===== config.mk =====
export PLATFORM = ihp-sg13g2
export DESIGN_NAME = tx_send
export DESIGN_NICKNAME = d
export VERILOG_FILES = /design/src/rtl/hpsdr_proto_pkg.sv /design/src/rtl/tx_disc_rom.sv /design/src/rtl/tx_send.sv
export SDC_FILE = /design/constraint.sdc
export NUM_CORES = 1
export LEC_CHECK = 0
export BUFFER_PORTS_ARGS = -buffer_cell sg13g2_buf_2
export CAP_MARGIN = 10
export CELL_PAD_IN_SITES_DETAIL_PLACEMENT = 0
export CELL_PAD_IN_SITES_GLOBAL_PLACEMENT = 1
export CORE_MARGIN = 17
export CORE_UTILIZATION = 47
export CTS_CLUSTER_SIZE = 4
export DETAILED_ROUTE_END_ITERATION = 10
export GPL_ROUTABILITY_DRIVEN = 0
export PLACE_DENSITY_LB_ADDON = 0.1
export SLEW_MARGIN = 10
export SYNTH_ARGS = -nofsm -noshare
export SYNTH_HDL_FRONTEND = slang
export SYNTH_SLANG_ARGS = --single-unit

===== constraint.sdc =====
create_clock -name tx_clk -period 2.7 [get_ports tx_clk]
set_input_delay 0.405 -clock tx_clk [delete_from_list [all_inputs] [get_ports tx_clk]]
set_output_delay 0.405 -clock tx_clk [all_outputs]
set_load 0.01 [all_outputs]

===== src/rtl/hpsdr_proto_pkg.sv =====
// Shared HPSDR old-protocol constants, state encoding and header helper.
// Used by tx_send (optional macro TX_REQ_TIMEOUT_EN) and tx_disc_rom.
package hpsdr_proto_pkg;

  localparam logic [7:0] PREAMBLE0     = 8'hEF;
  localparam logic [7:0] PREAMBLE1     = 8'hFE;
  localparam logic [7:0] CMD_DATA      = 8'h01;
  localparam logic [7:0] CMD_DISC_IDLE = 8'h02;
  localparam logic [7:0] CMD_DISC_RUN  = 8'h03;
  localparam logic [7:0] CMD_PROGRAM   = 8'h04;
  localparam logic [7:0] EP6           = 8'h06;

  localparam logic [10:0] DATA_FRAME_LEN = 11'd1032;
  localparam logic [10:0] DISC_FRAME_LEN = 11'd60;
  localparam logic [10:0] IQ_PAYLOAD_LEN = 11'd1024;
  localparam logic [10:0] HEADER_LEN     = 11'd8;

  typedef enum logic [2:0] {
    S_IDLE,
    S_REQ,
    S_HEADER,
    S_DATA,
    S_DISC
  } state_t;

  typedef enum logic {
    K_DATA,
    K_DISC
  } kind_t;

  function automatic logic [7:0] hdr_byte(
    input logic [2:0]  idx,
    input logic [31:0] seq
  );
    logic [7:0] b;
    case (idx)
      3'd0:    b = PREAMBLE0;
      3'd1:    b = PREAMBLE1;
      3'd2:    b = CMD_DATA;
      3'd3:    b = EP6;
      3'd4:    b = seq[31:24];
      3'd5:    b = seq[23:16];
      3'd6:    b = seq[15:8];
      default: b = seq[7:0];
    endcase
    return b;
  endfunction

endpackage


===== src/rtl/tx_disc_rom.sv =====
// Combinational byte mux for the 60-byte Metis discovery reply.
// Byte index comes from the frame byte counter of tx_send.
module tx_disc_rom
  import hpsdr_proto_pkg::*;
#(
  parameter logic [7:0] CODE_VERSION = 8'd30,
  parameter logic [7:0] BOARD_ID     = 8'h06
) (
  input  logic [10:0] idx,
  input  logic [47:0] mac,
  input  logic        run_latched,
  output logic [7:0]  data
);

  always_comb begin
    data = 8'h00;
    case (idx)
      11'd0:   data = PREAMBLE0;
      11'd1:   data = PREAMBLE1;
      11'd2:   data = run_latched ? CMD_DISC_RUN
                                  : CMD_DISC_IDLE;
      11'd3:   data = mac[47:40];
      11'd4:   data = mac[39:32];
      11'd5:   data = mac[31:24];
      11'd6:   data = mac[23:16];
      11'd7:   data = mac[15:8];
      11'd8:   data = mac[7:0];
      11'd9:   data = CODE_VERSION;
      11'd10:  data = BOARD_ID;
      default: data = 8'h00;
    endcase
  end

endmodule


===== src/rtl/tx_send.sv =====
// Builds EP6 IQ frames and discovery replies for the UDP transmitter.
// Optional macro TX_REQ_TIMEOUT_EN adds a grant timeout in REQ.
module tx_send
  import hpsdr_proto_pkg::*;
#(
  parameter logic [7:0]  CODE_VERSION = 8'd30,
  parameter logic [7:0]  BOARD_ID     = 8'h06,
  parameter logic [15:0] REQ_TIMEOUT  = 16'd50000
) (
  input  logic        tx_clk,
  input  logic        reset,
  input  logic        run,
  input  logic        discovery_reply,
  input  logic [47:0] mac,
  input  logic [11:0] tx_fifo_count,
  input  logic [7:0]  tx_fifo_data,
  output logic        tx_fifo_rdreq,
  output logic        udp_tx_request,
  output logic [10:0] udp_tx_length,
  input  logic        udp_tx_enable,
  output logic [7:0]  udp_tx_data
);

  state_t      state;
  kind_t       kind;
  logic [10:0] byte_cnt;
  logic [31:0] seq;
  logic        seq_clr;
  logic        disc_pending;
  logic        run_q;
  logic        run_latched;
  logic [7:0]  disc_byte;

  logic disc_req;
  logic run_rise;
  logic data_busy;
  logic data_end;
  logic fifo_ready;
  logic req_expire;

  assign disc_req   = disc_pending | discovery_reply;
  assign run_rise   = run & ~run_q;
  assign data_busy  = (kind == K_DATA) && (state != S_IDLE);
  assign fifo_ready = tx_fifo_count >= {1'b0, IQ_PAYLOAD_LEN};
  assign data_end   = (state == S_DATA) && udp_tx_enable &&
                      (byte_cnt == DATA_FRAME_LEN - 11'd1);

`ifdef TX_REQ_TIMEOUT_EN
  logic [15:0] tmo_cnt;

  assign req_expire = (state == S_REQ) && !udp_tx_enable &&
                      (tmo_cnt == REQ_TIMEOUT - 16'd1);

  always_ff @(posedge tx_clk) begin
    if (reset || state != S_REQ)
      tmo_cnt <= '0;
    else
      tmo_cnt <= tmo_cnt + 16'd1;
  end
`else
  assign req_expire = 1'b0;
`endif

  tx_disc_rom #(
    .CODE_VERSION (CODE_VERSION),
    .BOARD_ID     (BOARD_ID)
  ) u_rom (
    .idx         (byte_cnt),
    .mac         (mac),
    .run_latched (run_latched),
    .data        (disc_byte)
  );

  always_ff @(posedge tx_clk) begin
    if (reset) begin
      state          <= S_IDLE;
      kind           <= K_DATA;
      byte_cnt       <= '0;
      seq            <= '0;
      seq_clr        <= 1'b0;
      disc_pending   <= 1'b0;
      run_q          <= 1'b0;
      run_latched    <= 1'b0;
      udp_tx_request <= 1'b0;
      udp_tx_length  <= '0;
    end else begin
      run_q <= run;

      if (data_end) begin
        seq     <= (seq_clr | run_rise) ? '0 : seq + 32'd1;
        seq_clr <= 1'b0;
      end else if (!data_busy) begin
        if (seq_clr | run_rise)
          seq <= '0;
        seq_clr <= 1'b0;
      end else if (run_rise) begin
        seq_clr <= 1'b1;
      end

      if (state == S_REQ && kind == K_DISC &&
          (udp_tx_enable || req_expire))
        disc_pending <= 1'b0;
      if (discovery_reply)
        disc_pending <= 1'b1;

      unique case (state)
        S_IDLE: begin
          byte_cnt <= '0;
          if (disc_req) begin
            state          <= S_REQ;
            kind           <= K_DISC;
            run_latched    <= run;
            udp_tx_request <= 1'b1;
            udp_tx_length  <= DISC_FRAME_LEN;
          end else if (run && fifo_ready) begin
            state          <= S_REQ;
            kind           <= K_DATA;
            udp_tx_request <= 1'b1;
            udp_tx_length  <= DATA_FRAME_LEN;
          end
        end
        S_REQ: begin
          if (udp_tx_enable) begin
            udp_tx_request <= 1'b0;
            udp_tx_length  <= '0;
            byte_cnt       <= 11'd1;
            state          <= (kind == K_DATA) ? S_HEADER : S_DISC;
          end else if (req_expire) begin
            udp_tx_request <= 1'b0;
            udp_tx_length  <= '0;
            state          <= S_IDLE;
          end
        end
        S_HEADER: begin
          if (udp_tx_enable) begin
            byte_cnt <= byte_cnt + 11'd1;
            if (byte_cnt == HEADER_LEN - 11'd1)
              state <= S_DATA;
          end
        end
        S_DATA: begin
          if (udp_tx_enable) begin
            byte_cnt <= byte_cnt + 11'd1;
            if (data_end)
              state <= S_IDLE;
          end
        end
        S_DISC: begin
          if (udp_tx_enable) begin
            byte_cnt <= byte_cnt + 11'd1;
            if (byte_cnt == DISC_FRAME_LEN - 11'd1)
              state <= S_IDLE;
          end
        end
        default: state <= S_IDLE;
      endcase
    end
  end

  assign tx_fifo_rdreq = (state == S_DATA) && udp_tx_enable;

  always_comb begin
    udp_tx_data = 8'h00;
    unique case (1'b1)
      state == S_REQ:
        udp_tx_data = (kind == K_DISC) ? disc_byte
                                       : hdr_byte(3'd0, seq);
      state == S_HEADER:
        udp_tx_data = hdr_byte(byte_cnt[2:0], seq);
      state == S_DATA:
        udp_tx_data = tx_fifo_data;
      state == S_DISC:
        udp_tx_data = disc_byte;
      default: ;
    endcase
  end

endmodule

; ---- Yosys cells after proc, flatten, opt, wreduce, memory -nomap -nowiden
; Index checks and enable logic that the tools add are counted.
[totals]
ff_bits = 63
latch_bits = 0
ramBits = 0
rom_bits = 0
input_bits = 73
output_inout_bits = 21
wordCells = 109
memories = 0
[op_classes]
addsub = 2
mul = 0
div = 0
order_cmp = 1
eq_ne = 32
shifts = 0
mux = 35
n_bitwise = 6
reduce_logical = 23
[ops]
columns = op, n
row1 = 32-bit two-way mux, 4
row2 = 8-bit case mux with 11 select lines, 1
row3 = 8-bit case mux with 7 select lines, 1
row4 = 11-bit two-way mux, 5
row5 = "11-bit by 3-bit equality test with 1-bit output, second input constant", 4
row6 = "11-bit by 4-bit equality test with 1-bit output, second input constant", 3
row7 = 11-bit case mux with 3 select lines, 1
row8 = "32-bit by 1-bit adder with 32-bit output, second input constant", 1
row9 = 8-bit case mux with 4 select lines, 1
row10 = 3-bit two-way mux, 10
row11 = "11-bit by 2-bit equality test with 1-bit output, second input constant", 2
row12 = 11-bit case mux with 2 select lines, 1
row13 = 3-bit case mux with 5 select lines, 1
row14 = "2-bit inequality test, second input constant", 7
row15 = "3-bit by 2-bit equality test with 1-bit output, second input constant", 4
row16 = "3-bit equality test, second input constant", 4
row17 = "12-bit by 11-bit >= comparator with 1-bit output, second input constant", 1
row18 = "11-bit by 1-bit adder with 11-bit output, second input constant", 1
row19 = "11-bit by 1-bit equality test with 1-bit output, second input constant", 1
row20 = "11-bit equality test, second input constant", 1
row21 = "11-bit by 6-bit equality test with 1-bit output, second input constant", 1
row22 = 11-bit logical NOT, 1
row23 = 1-bit two-way mux, 8
row24 = 8-bit two-way mux, 1
row25 = 15 further kinds, 34

; ---- Longest topological paths before layout
; Gate-level depths: netlist of the first run.
[depth]
depth_word = 6
mapped_depth = 9
mapped_depth_nobuf = 5

; ---- Cells and area by module
; A second synthesis of the first run with hierarchy kept.
[hier_totals]
hier_cells = 615
hier_area_um2 = 8432.7
[by_module_without_submodules]
columns = module, instances, cells_each, area_each_um2, seq_area_each_um2
row1 = tx_send, 1, 531, 7364.1, 2645.4
row2 = tx_disc_rom, 1, 84, 1068.5, 0.0

; ---- Worst setup path after synthesis of the first run
; Ideal clock, no wire load.
[synth_timing]
kind = input-to-reg
start = input port udp_tx_enable
end = register seq[28]
setup_time_ns = 0.122
arrival_time_ns = 1.352
required_time_ns = 2.578
path_slack_ns = 1.226
path_stages = 7
n_path_buf = 2
path_cell_list = nor2b_1 and4_1 a21oi_1 buf_1 buf_1 nor3_1 mux2_1
[synth_via]
elab_chain_len = 4
word_cells_on_any_way = 6
cone_classes = eq/ne: 1 / mux: 1 / reduce/logical: 4
[synth_lines]
columns = element, line_no
row1 = "start, declared", tx_send.sv:20  ; input logic udp_tx_enable,
row2 = 1-bit logical AND (*) (2 in series), tx_send.sv:45  ; assign data_end = (state == S_DATA) && udp_tx_enable &&
row3 = 2-bit by 1-bit inequality test with 1-bit output (no source line) / 2-bit nonzero test (equally long branches), n/a
row4 = 2-bit AND reduction (no source line), n/a
row5 = "end signal, assigned", tx_send.sv:90  ; seq <= (seq_clr | run_rise) ? '0 : seq + 32'd1;
row6 = "end, declared", tx_send.sv:27  ; logic [31:0] seq;
; Mark *: on every way between the ends. The rest lies on a longest branch, timed or not.
; A chain may end at the register's enable or synchronous reset.

; ---- Final worst setup path of the first run
[layout_timing]
start = register byte_cnt[5]
end = output port udp_tx_data[0]
[layout_via]
elab_chain_len = 4
word_cells_on_any_way = 14
cone_classes = eq/ne: 10 / mux: 3 / reduce/logical: 1
[layout_lines]
columns = element, line_no
row1 = "start, declared", tx_send.sv:26  ; logic [10:0] byte_cnt;
row2 = "start signal, assigned", tx_send.sv:136  ; byte_cnt <= byte_cnt + 11'd1;
row3 = "start signal, assigned", tx_send.sv:143  ; byte_cnt <= byte_cnt + 11'd1;
row4 = "start signal, assigned", tx_send.sv:150  ; byte_cnt <= byte_cnt + 11'd1;
row5 = "11-bit by 4-bit equality test with 1-bit output, or another cell as far along", tx_disc_rom.sv:17  ; case (idx)
row6 = 8-bit case mux with 11 select lines (*), tx_disc_rom.sv:17
row7 = 8-bit two-way mux, tx_send.sv:166  ; udp_tx_data = (kind == K_DISC) ? disc_byte
row8 = 8-bit case mux with 4 select lines (*), tx_send.sv:164  ; unique case (1'b1)
row9 = "end, declared", tx_send.sv:21  ; output logic [7:0] udp_tx_data
; Marked as above.

==> impl_metrics.yaml, run 1 <==
run_status:
  status: "finished clean"
timing:
  clock_skew_ps: 7.29
  drv_fanout: 0
  finalWorstSetupSlack_ps: 413
  tns_ps: 0
  hold_viol_final: 0
  fin_crit_ps: 2290
  fmax_mhz: 437
  rsz0062_at_grt: "no"
  worstMarginPinSlew_ps: 542
  slew_headroom_pct: 78.4
  finalSetupViolations: 0
  drv_slew: 0
  fin_crit_sh_pct: 84.7
clock_tree:
  cts_sinks: 54
  cts_tree: "done"
  clock-root-buffer: "buf_4"
  htreeDepth: 3
  cts-resized-gates: 0
  clk_pin_slew_ps: 50
  post-cts-setup-buffers: 0
  clk_path_buf_depth: 2
  numCtsBuffers: 9
  clkLatencyLatePin_ps: 240
  ctsHoldBuffers: 0
routing:
  drt_first_pass_iters: 5
  dr_total_vias: 4290
  wl_um: 17700
  drt_iter0_drc: 283
  vias_per_cell: 6.24
  metal3RoutedLength_um: 6920
  drc: 0
  routedLengthmetal2_um: 10200
  wl_metal4_um: 511
  wl_per_cell_um: 25.7
  final_antenna_net_count: 0
worst_setup_path:
  arrival_ps: 1880
  r2r_cells: 9
  start_kind: "register"
  crit_type: "reg -> out"
  reg2reg_to: "seq[8]"
  r2r_start: "byte_cnt[2]"
  critical_path_buf_inv_count: 2
  crit_required_ps: 2300
  r2r_setup_slack_ps: 820
  end_kind: "output port"
  crit_fanout: 6
  cp_slowest_cell: "nand4_1"
  max_stage_delay_ps: 560
  crit_chain: "nor4_2 > nand4_1 > buf_1 > nor2b_1 > a221oi_1 > nand3_1 > buf_2"
  cpLargestDelayFamily: "simple AND/OR/NAND/NOR gates"
yosys:
  synthTopCellsByCount: "a21oi_1 (66), o21ai_1 (56), dfrbpq_1 (54)"
  yosys.area_share.simple_pct: 29.6
  synth_xor_area_share_pct: 1.54
  ys_types: 34
  syn-instance-count: 554
  synth_largest_area_cell: "dfrbpq_1"
  synth_ff_type: "dfrbpq_1"
  synth_comb_area_leader: "simple AND/OR/NAND/NOR gates"
  synth.cell_area_mm2: 0.00755
  synth_top_area_share_pct: 35.1
  synth_area_per_cell_um2: 13.6
  synth-compound-area-share_pct: 20.0
  synth_warnings: 1
  synth.area.mux_share_pct: 5.67
  yosysSeqAreaShare_pct: 35.1
  post-synth-top-count-cell: "a21oi_1"
  yosys_register_bits: 54
  ys_top_cells_by_area: "dfrbpq_1 (35%), a21oi_1 (7.9%), o21ai_1 (6.7%)"
grt:
  grt_overflow: 0
  grt_max_degree: 9
  gr-usage-all-layers_pct: 9.25
  antenna_found_initial: 0
  metal3_usage_pct: 12.8
  grt.busiest_layer: "Metal2"
  grt_pass1_vias: 4291
  metal2_usage_pct: 25.7
  use_metal4_pct: 0
  grt_pass1_wl_um: 27800
worst_hold_path:
  holdPathStages: 2
  hp-class: "reg -> reg"
  min_from: "seq[19]"
  holdPathEnd: "seq[19]"
final_layout:
  regArea_mm2: 0.00265
  fin_nets: 761
  multiInputGateArea_mm2: 0.00429
  drive_gt1_share_pct: 13.2
  postLayoutCoreUtil_pct: 55.2
  area_growth_pct: 15.1
  insertedDiodeCount: 0
  fillerInstances: 944
floorplan:
  die_y_um: 161
  die-area_mm2: 0.0258
  start_util_pct: 47.9
  rows: 33
  ios: 94
  die_w_um: 161
  core_area_mm2: 0.0157
  taps: 0
placement:
  io_buffers: 77
  hpwl_um: 14200
  pre_cts_slack_ps: 763
job:
  cap_violations: 0
power_and_ir_drop:
  power.total_uw: 2310
  powerDensity_mw_per_mm2: 265
  p_leak_uw: 0.464
  peakVddDrop_mv: 6.04
==> area by class of cell <==
| cell class | count | share of cell area (%) |
|---|---|---|
| inverters | 27 | 1.69 |
| clock buffers | 9 | 1.50 |
| repair buffers | 123 | 11.9 |
| flip-flops and latches | 54 | 30.4 |
| tie cells | 60 | 5.01 |
| multi-input cells | 413 | 49.3 |
| clock inverters | 2 | 0.125 |
==> layout by cell type, fill, tap and decap left out <==
cell type   n
a22oi_1    13
nor3_1     12
mux4_1      6
inv_1      29
and2_1     16
a221oi_1   12
xnor2_1     5
nand3_1    31
nand3b_1    2
nand2_2     1
nor4_1      5
and4_1      4
mux2_1     11
nand4_1    25
nand2b_1    9
and3_1      5
buf_1      46
o21ai_1    56
nor2_1     33
buf_4       9
buf_2      77
or2_1       5
tielo       6
nor2b_1    18
or3_1      21
or4_1       3
a21o_1      7
tiehi      54
xor2_1      3
nand2_1    40
a21oi_1    66
nor4_2      3
dfrbpq_1   54
nor3_2      1
==> worst reg2reg max path, delay by kind of cell, from the launching register on <==
family / cells / stage delay [ps]
simple gates: 3 / 590
flops: 1 / 270
compound gates: 2 / 260
buf+inv: 4 / 620
==> registers in the layout, summed over array words and instances (netlist names) <==
register and cells:
seq 32, udp_tx_length 3, seq_clr 1, run_q 1, byte_cnt 11, state 3, disc_pending 1, kind 1
run_latched 1
==> routing by layer <==
layer	vias to the layer above	share of wire (%)
Metal1	2226	-
Metal2	1957	58
Metal3	107	39
Metal4	0	2.9
Metal5	-	0
==> worst max-delay path by stage <==
stage,start,end,depth (start not counted),slack (ps)
detailed placement,byte_cnt[5],udp_tx_data[0],7,760
global placement,byte_cnt[5],udp_tx_data[0],7,790
CTS,byte_cnt[5],udp_tx_data[0],7,450
global route,byte_cnt[5],udp_tx_data[0],7,230
floorplan,udp_tx_enable,seq[28],7,1230
finish,byte_cnt[5],udp_tx_data[0],7,410
==> metrics by stage <==
step           instances  area [µm²]  hold WS [ps]
2_1_floorplan        612        7970           278
3_3_place_gp         677        8550           294
3_5_place_dp         677        8550           298
4_1_cts              688        8690           313
5_1_grt              688        8690           307
6_report             688        8690           311
==> logic make-up after synthesis <==
family          Yosys count
compound gates          154
xor+xnor                  8
buf+inv                  85
flops                    54
mux                      17
other cells               2
simple gates            234
==> report_power, final <==
part / switching [µW] / internal [µW]
Sequential: 36.3 / 1140
Clock: 179 / 125
Combinational: 485 / 341
(Power assumes the default switching activity.)
==> run 2: changes to the inputs <==
CORE_UTILIZATION = 44   (was 47)
clock period = 2.3 ns   (was 2.7 ns; I/O delays follow)
==> run 2 against run 1 <==
Clock skew up 1.1 ps. Final area barely moved. Setup slack got worse by 120 ps. Sequential cell count unchanged. Routed wire length is 1.7% higher. Critical path depth increased by 2. Clock power up 18%. Worst hold slack lost 66 ps. Final cell count unchanged. Combinational power rose by 18%. Critical path type unchanged. Largest cell class unchanged. Largest power group unchanged.
==> impl_metrics.yaml, run 2 (synthesized netlist as in run 1, its figures left out) <==
timing:
  hold_viol_final: 0
  rsz0062_at_grt: "no"
  slew_headroom_pct: 85.5
  hold_ws_ps: 245
  drv_slew: 0
  drv_fanout: 0
  clock_skew_ps: 8.42
  fmax_mhz: 498
  tns_ps: 0
  worstMarginPinSlew_ps: 363
  fin_crit_ps: 2010
  finalSetupViolations: 0
  fin_crit_sh_pct: 87.3
final_layout:
  final_cell_mix: "buf_2 (78), a21oi_1 (66), o21ai_1 (56)"
  final_common_cell: "buf_2"
  fillerInstances: 1018
  largest_reg_flops: 32
  top_regs: "seq (32), byte_cnt (11)"
  fin_nets: 761
  area_growth_pct: 15.1
  drive_gt1_share_pct: 13.4
  regMostFlops: "seq"
  insertedDiodeCount: 0
floorplan:
  die_y_um: 165
  ios: 94
  start_util_pct: 45.0
  die-area_mm2: 0.0272
  core_area_mm2: 0.0168
  die_w_um: 165
  taps: 0
  rows: 34
placement:
  io_buffers: 77
  hpwl_um: 14500
routing:
  drt_first_pass_iters: 4
  final_antenna_net_count: 0
  wl_um: 18000
  drc: 0
  vias_per_cell: 6.38
  drt_iter0_drc: 307
  dr_total_vias: 4386
  wl_per_cell_um: 26.1
grt:
  use_metal4_pct: 0.118
  gr-usage-all-layers_pct: 8.96
  metal3_usage_pct: 12.9
  grt_pass1_wl_um: 27800
  metal2_usage_pct: 24.2
  grt_max_degree: 9
  grt_overflow: 0
  grt.busiest_layer: "Metal2"
  grt_pass1_vias: 4285
  antenna_found_initial: 0
worst_setup_path:
  crit_type: "reg -> out"
  end_kind: "output port"
  r2r_cells: 8
  crit_fanout: 7
  crit_required_ps: 1960
  start_kind: "register"
  arrival_ps: 1660
power_and_ir_drop:
  p_leak_uw: 0.529
  powerDensity_mw_per_mm2: 312
  peakVddDrop_mv: 9.93
clock_tree:
  cts-resized-gates: 0
  numCtsBuffers: 9
  post-cts-setup-buffers: 0
  cts_tree: "done"
  htreeDepth: 3
  cts_sinks: 54
  clock-root-buffer: "buf_4"
  clk_path_buf_depth: 2
  clkLatencyLatePin_ps: 240
  clk_pin_slew_ps: 50
  ctsHoldBuffers: 0
run_status:
  status: "finished clean"
worst_hold_path:
  holdPathStages: 2
  hp-class: "in -> reg"
job:
  cap_violations: 0
## run 2: layout make-up
class	instances	area [µm²]	area share, %
clock buffer	9	131	1.50
clock inverter	2	10.9	0.125
inverter	27	147	1.69
multi-input combinational	413	4290	49.3
sequential	54	2650	30.4
tie	60	435	5.01
timing repair buffer	123	1030	11.9
## run 2: worst paths after layout
kind,startpoint,to,slack (ps)
setup / recovery,byte_cnt[1],udp_tx_data[2],290
hold / removal,reset,state[1],240
setup reg to reg,byte_cnt[1],seq[9],460
hold reg to reg,udp_tx_length[3],udp_tx_length[3],310
## run 2: per-stage QoR
step           utilization [%]  power [µW]  cell area, µm²  cells  worst slack (ps)
2_1_floorplan                -        2030            7970    612               886
3_3_place_gp              51.0        2350            8550    677               518
3_5_place_dp              51.0        2370            8550    677               486
4_1_cts                   51.8        2730            8690    688               311
5_1_grt                   51.8        2860            8690    688               153
6_report                  51.8        2710            8690    688               291
## run 2: worst max-delay path, cell delays in order (launching register included)
cell      delay, ps
dfrbpq_1        260
buf_1           170
buf_1           170
buf_1           160
nand2b_1         80
o21ai_1          60
a21oi_1         100
a221oi_1        210
o21ai_1         100
buf_2           100
## run 2: routing by layer
metal	part of all wire [%]	routed length (µm)
Metal2	56	10000
Metal3	41	7290
Metal4	3.5	629
Metal5	0	0
## run 2: where the power goes
group	internal (µW)	switching [µW]	total (µW)
clock	147	212	360
combinational	399	576	976
sequential	1340	41.9	1380
total	1880	830	2710
==> run 3: changes to the inputs <==
PLACE_DENSITY = 0.84   (was default)
PLACE_DENSITY_LB_ADDON = default   (was 0.1)
==> run 3 against run 2 <==
Register-to-register slack better by 120 ps. Die area unchanged. Total power down 0.98%. Clock power down 4%. Sequential cell count unchanged. Critical path type unchanged. Final cell count unchanged. Sequential share of layout area about the same. Global-route usage down 0.14 points. Core utilization about the same. Fmax down 0.97%. Clock skew down 3.0 ps.
==> impl_metrics.yaml, run 3 (synthesized netlist as in run 1, its figures left out) <==
run_status:
  status: "finished clean"
worst_setup_path:
  crit_type: "reg -> out"
  arrival_ps: 1680
  max_stage_delay_ps: 280
  start_kind: "register"
  crit_fanout: 8
  crit_required_ps: 1960
  crit_chain: "buf_1 > inv_1 > nor2_1 > a21oi_1 > a221oi_1 > o21ai_1 > buf_2"
  critical_path_buf_inv_count: 3
  cp_slowest_cell: "buf_1"
  r2r_setup_slack_ps: 580
  end_kind: "output port"
  cpLargestDelayFamily: "buffers and inverters"
routing:
  final_antenna_net_count: 0
  routedLengthmetal2_um: 9670
  metal3RoutedLength_um: 7130
  vias_per_cell: 6.30
  wl_per_cell_um: 25.6
  drc: 0
  wl_um: 17600
  dr_total_vias: 4336
  drt_iter0_drc: 302
  drt_first_pass_iters: 4
  wl_metal4_um: 783
final_layout:
  drive_gt1_share_pct: 13.2
  insertedDiodeCount: 0
  fin_nets: 761
  final_cell_mix: "buf_2 (77), a21oi_1 (66), o21ai_1 (56)"
  largest_reg_flops: 32
  final_area_mm2: 0.00869
  area_growth_pct: 15.1
  final_common_cell: "buf_2"
  top_regs: "seq (32), byte_cnt (11)"
  regMostFlops: "seq"
power_and_ir_drop:
  p_switching_uw: 804
  intPower_uw: 1880
  peakVddDrop_mv: 3.32
  powerDensity_mw_per_mm2: 309
  p_clk_share_pct: 12.8
  p_comb_share_pct: 35.8
  switching_share_pct: 29.9
  seqPwrFrac_pct: 51.3
  p_leak_uw: 0.528
floorplan:
  taps: 0
  die_y_um: 165
  start_util_pct: 45.0
  rows: 34
  core_area_mm2: 0.0168
  die_w_um: 165
  ios: 94
  die-area_mm2: 0.0272
timing:
  rsz0062_at_grt: "no"
  tns_ps: 0
  clock_skew_ps: 5.38
  fin_crit_ps: 2030
  drv_slew: 0
  worstMarginPinSlew_ps: 422
  hold_viol_final: 0
  fin_crit_sh_pct: 88.2
  fmax_mhz: 493
  drv_fanout: 0
  finalSetupViolations: 0
  slew_headroom_pct: 83.2
grt:
  antenna_found_initial: 0
  grt_overflow: 0
  gr-usage-all-layers_pct: 8.82
  grt_max_degree: 9
  grt_pass1_wl_um: 27500
  grt_pass1_vias: 4261
clock_tree:
  ctsHoldBuffers: 0
  clock-root-buffer: "buf_4"
  post-cts-setup-buffers: 0
  cts_sinks: 54
  clk_path_buf_depth: 2
  htreeDepth: 3
  cts-resized-gates: 0
  cts_tree: "done"
  numCtsBuffers: 9
  clk_pin_slew_ps: 50
  clkLatencyLatePin_ps: 230
job:
  cap_violations: 0
placement:
  place_area_mm2: 0.00855
  io_buffers: 77
  hpwl_um: 14400
worst_hold_path:
  hp-class: "in -> reg"
run 3: cell types whose count changed in the layout (fill, tap and decap cells not counted):
cell and change:
buf_1 +1, buf_2 -1
run 3: power by group through the flow:
stage                     logic (µW)  registers, µW  clock network (µW)
after floorplan                  654           1370                   0
after global placement           947           1400                   0
after detailed placement         953           1400                   0
after CTS                        958           1380                 365
after global routing            1070           1380                 397
final                            962           1380                 345
run 3: final timing paths:
kind / startpoint / to / cells past startpoint
setup / recovery: byte_cnt[0] / udp_tx_data[2] / 7
hold reg to reg: seq[19] / seq[19] / 2
hold / removal: discovery_reply / disc_pending / 3
setup reg to reg: state[0] / seq[23] / 8
run 3: metrics by stage:
step / worst slack [ps] / utilization, % / std cells / power (µW) / hold slack, ps
2_1_floorplan: 886 / - / 612 / 2030 / 278
3_3_place_gp: 566 / 50.9 / 677 / 2340 / 293
3_5_place_dp: 525 / 50.9 / 677 / 2350 / 294
4_1_cts: 298 / 51.8 / 688 / 2700 / 274
5_1_grt: 131 / 51.8 / 688 / 2850 / 265
6_report: 271 / 51.8 / 688 / 2690 / 290
run 3: cell type report:
| cell class | count | area, µm² |
|---|---|---|
| timing repair buffer | 123 | 1030 |
| clock buffer | 9 | 131 |
| sequential | 54 | 2650 |
| clock inverter | 2 | 10.9 |
| tie | 60 | 435 |
| inverter | 27 | 147 |
| fill | 1021 | 8090 |
| multi-input combinational | 413 | 4290 |
run 3: worst reg2reg max path, stage delays in order (launching register included):
cell,delay [ps]
dfrbpq_1,270
buf_1,180
and2_1,160
and4_1,200
a21oi_1,190
buf_1,160
buf_1,150
or4_1,220
a21oi_1,70
run 3: layer usage:
layer   share of wire (%)  up-vias  track usage, %
Metal5               0.13        -               0
Metal4                4.4        2               0
Metal3                 40      142            12.6
Metal2                 55     1958            24.1
Metal1                  -     2234               -
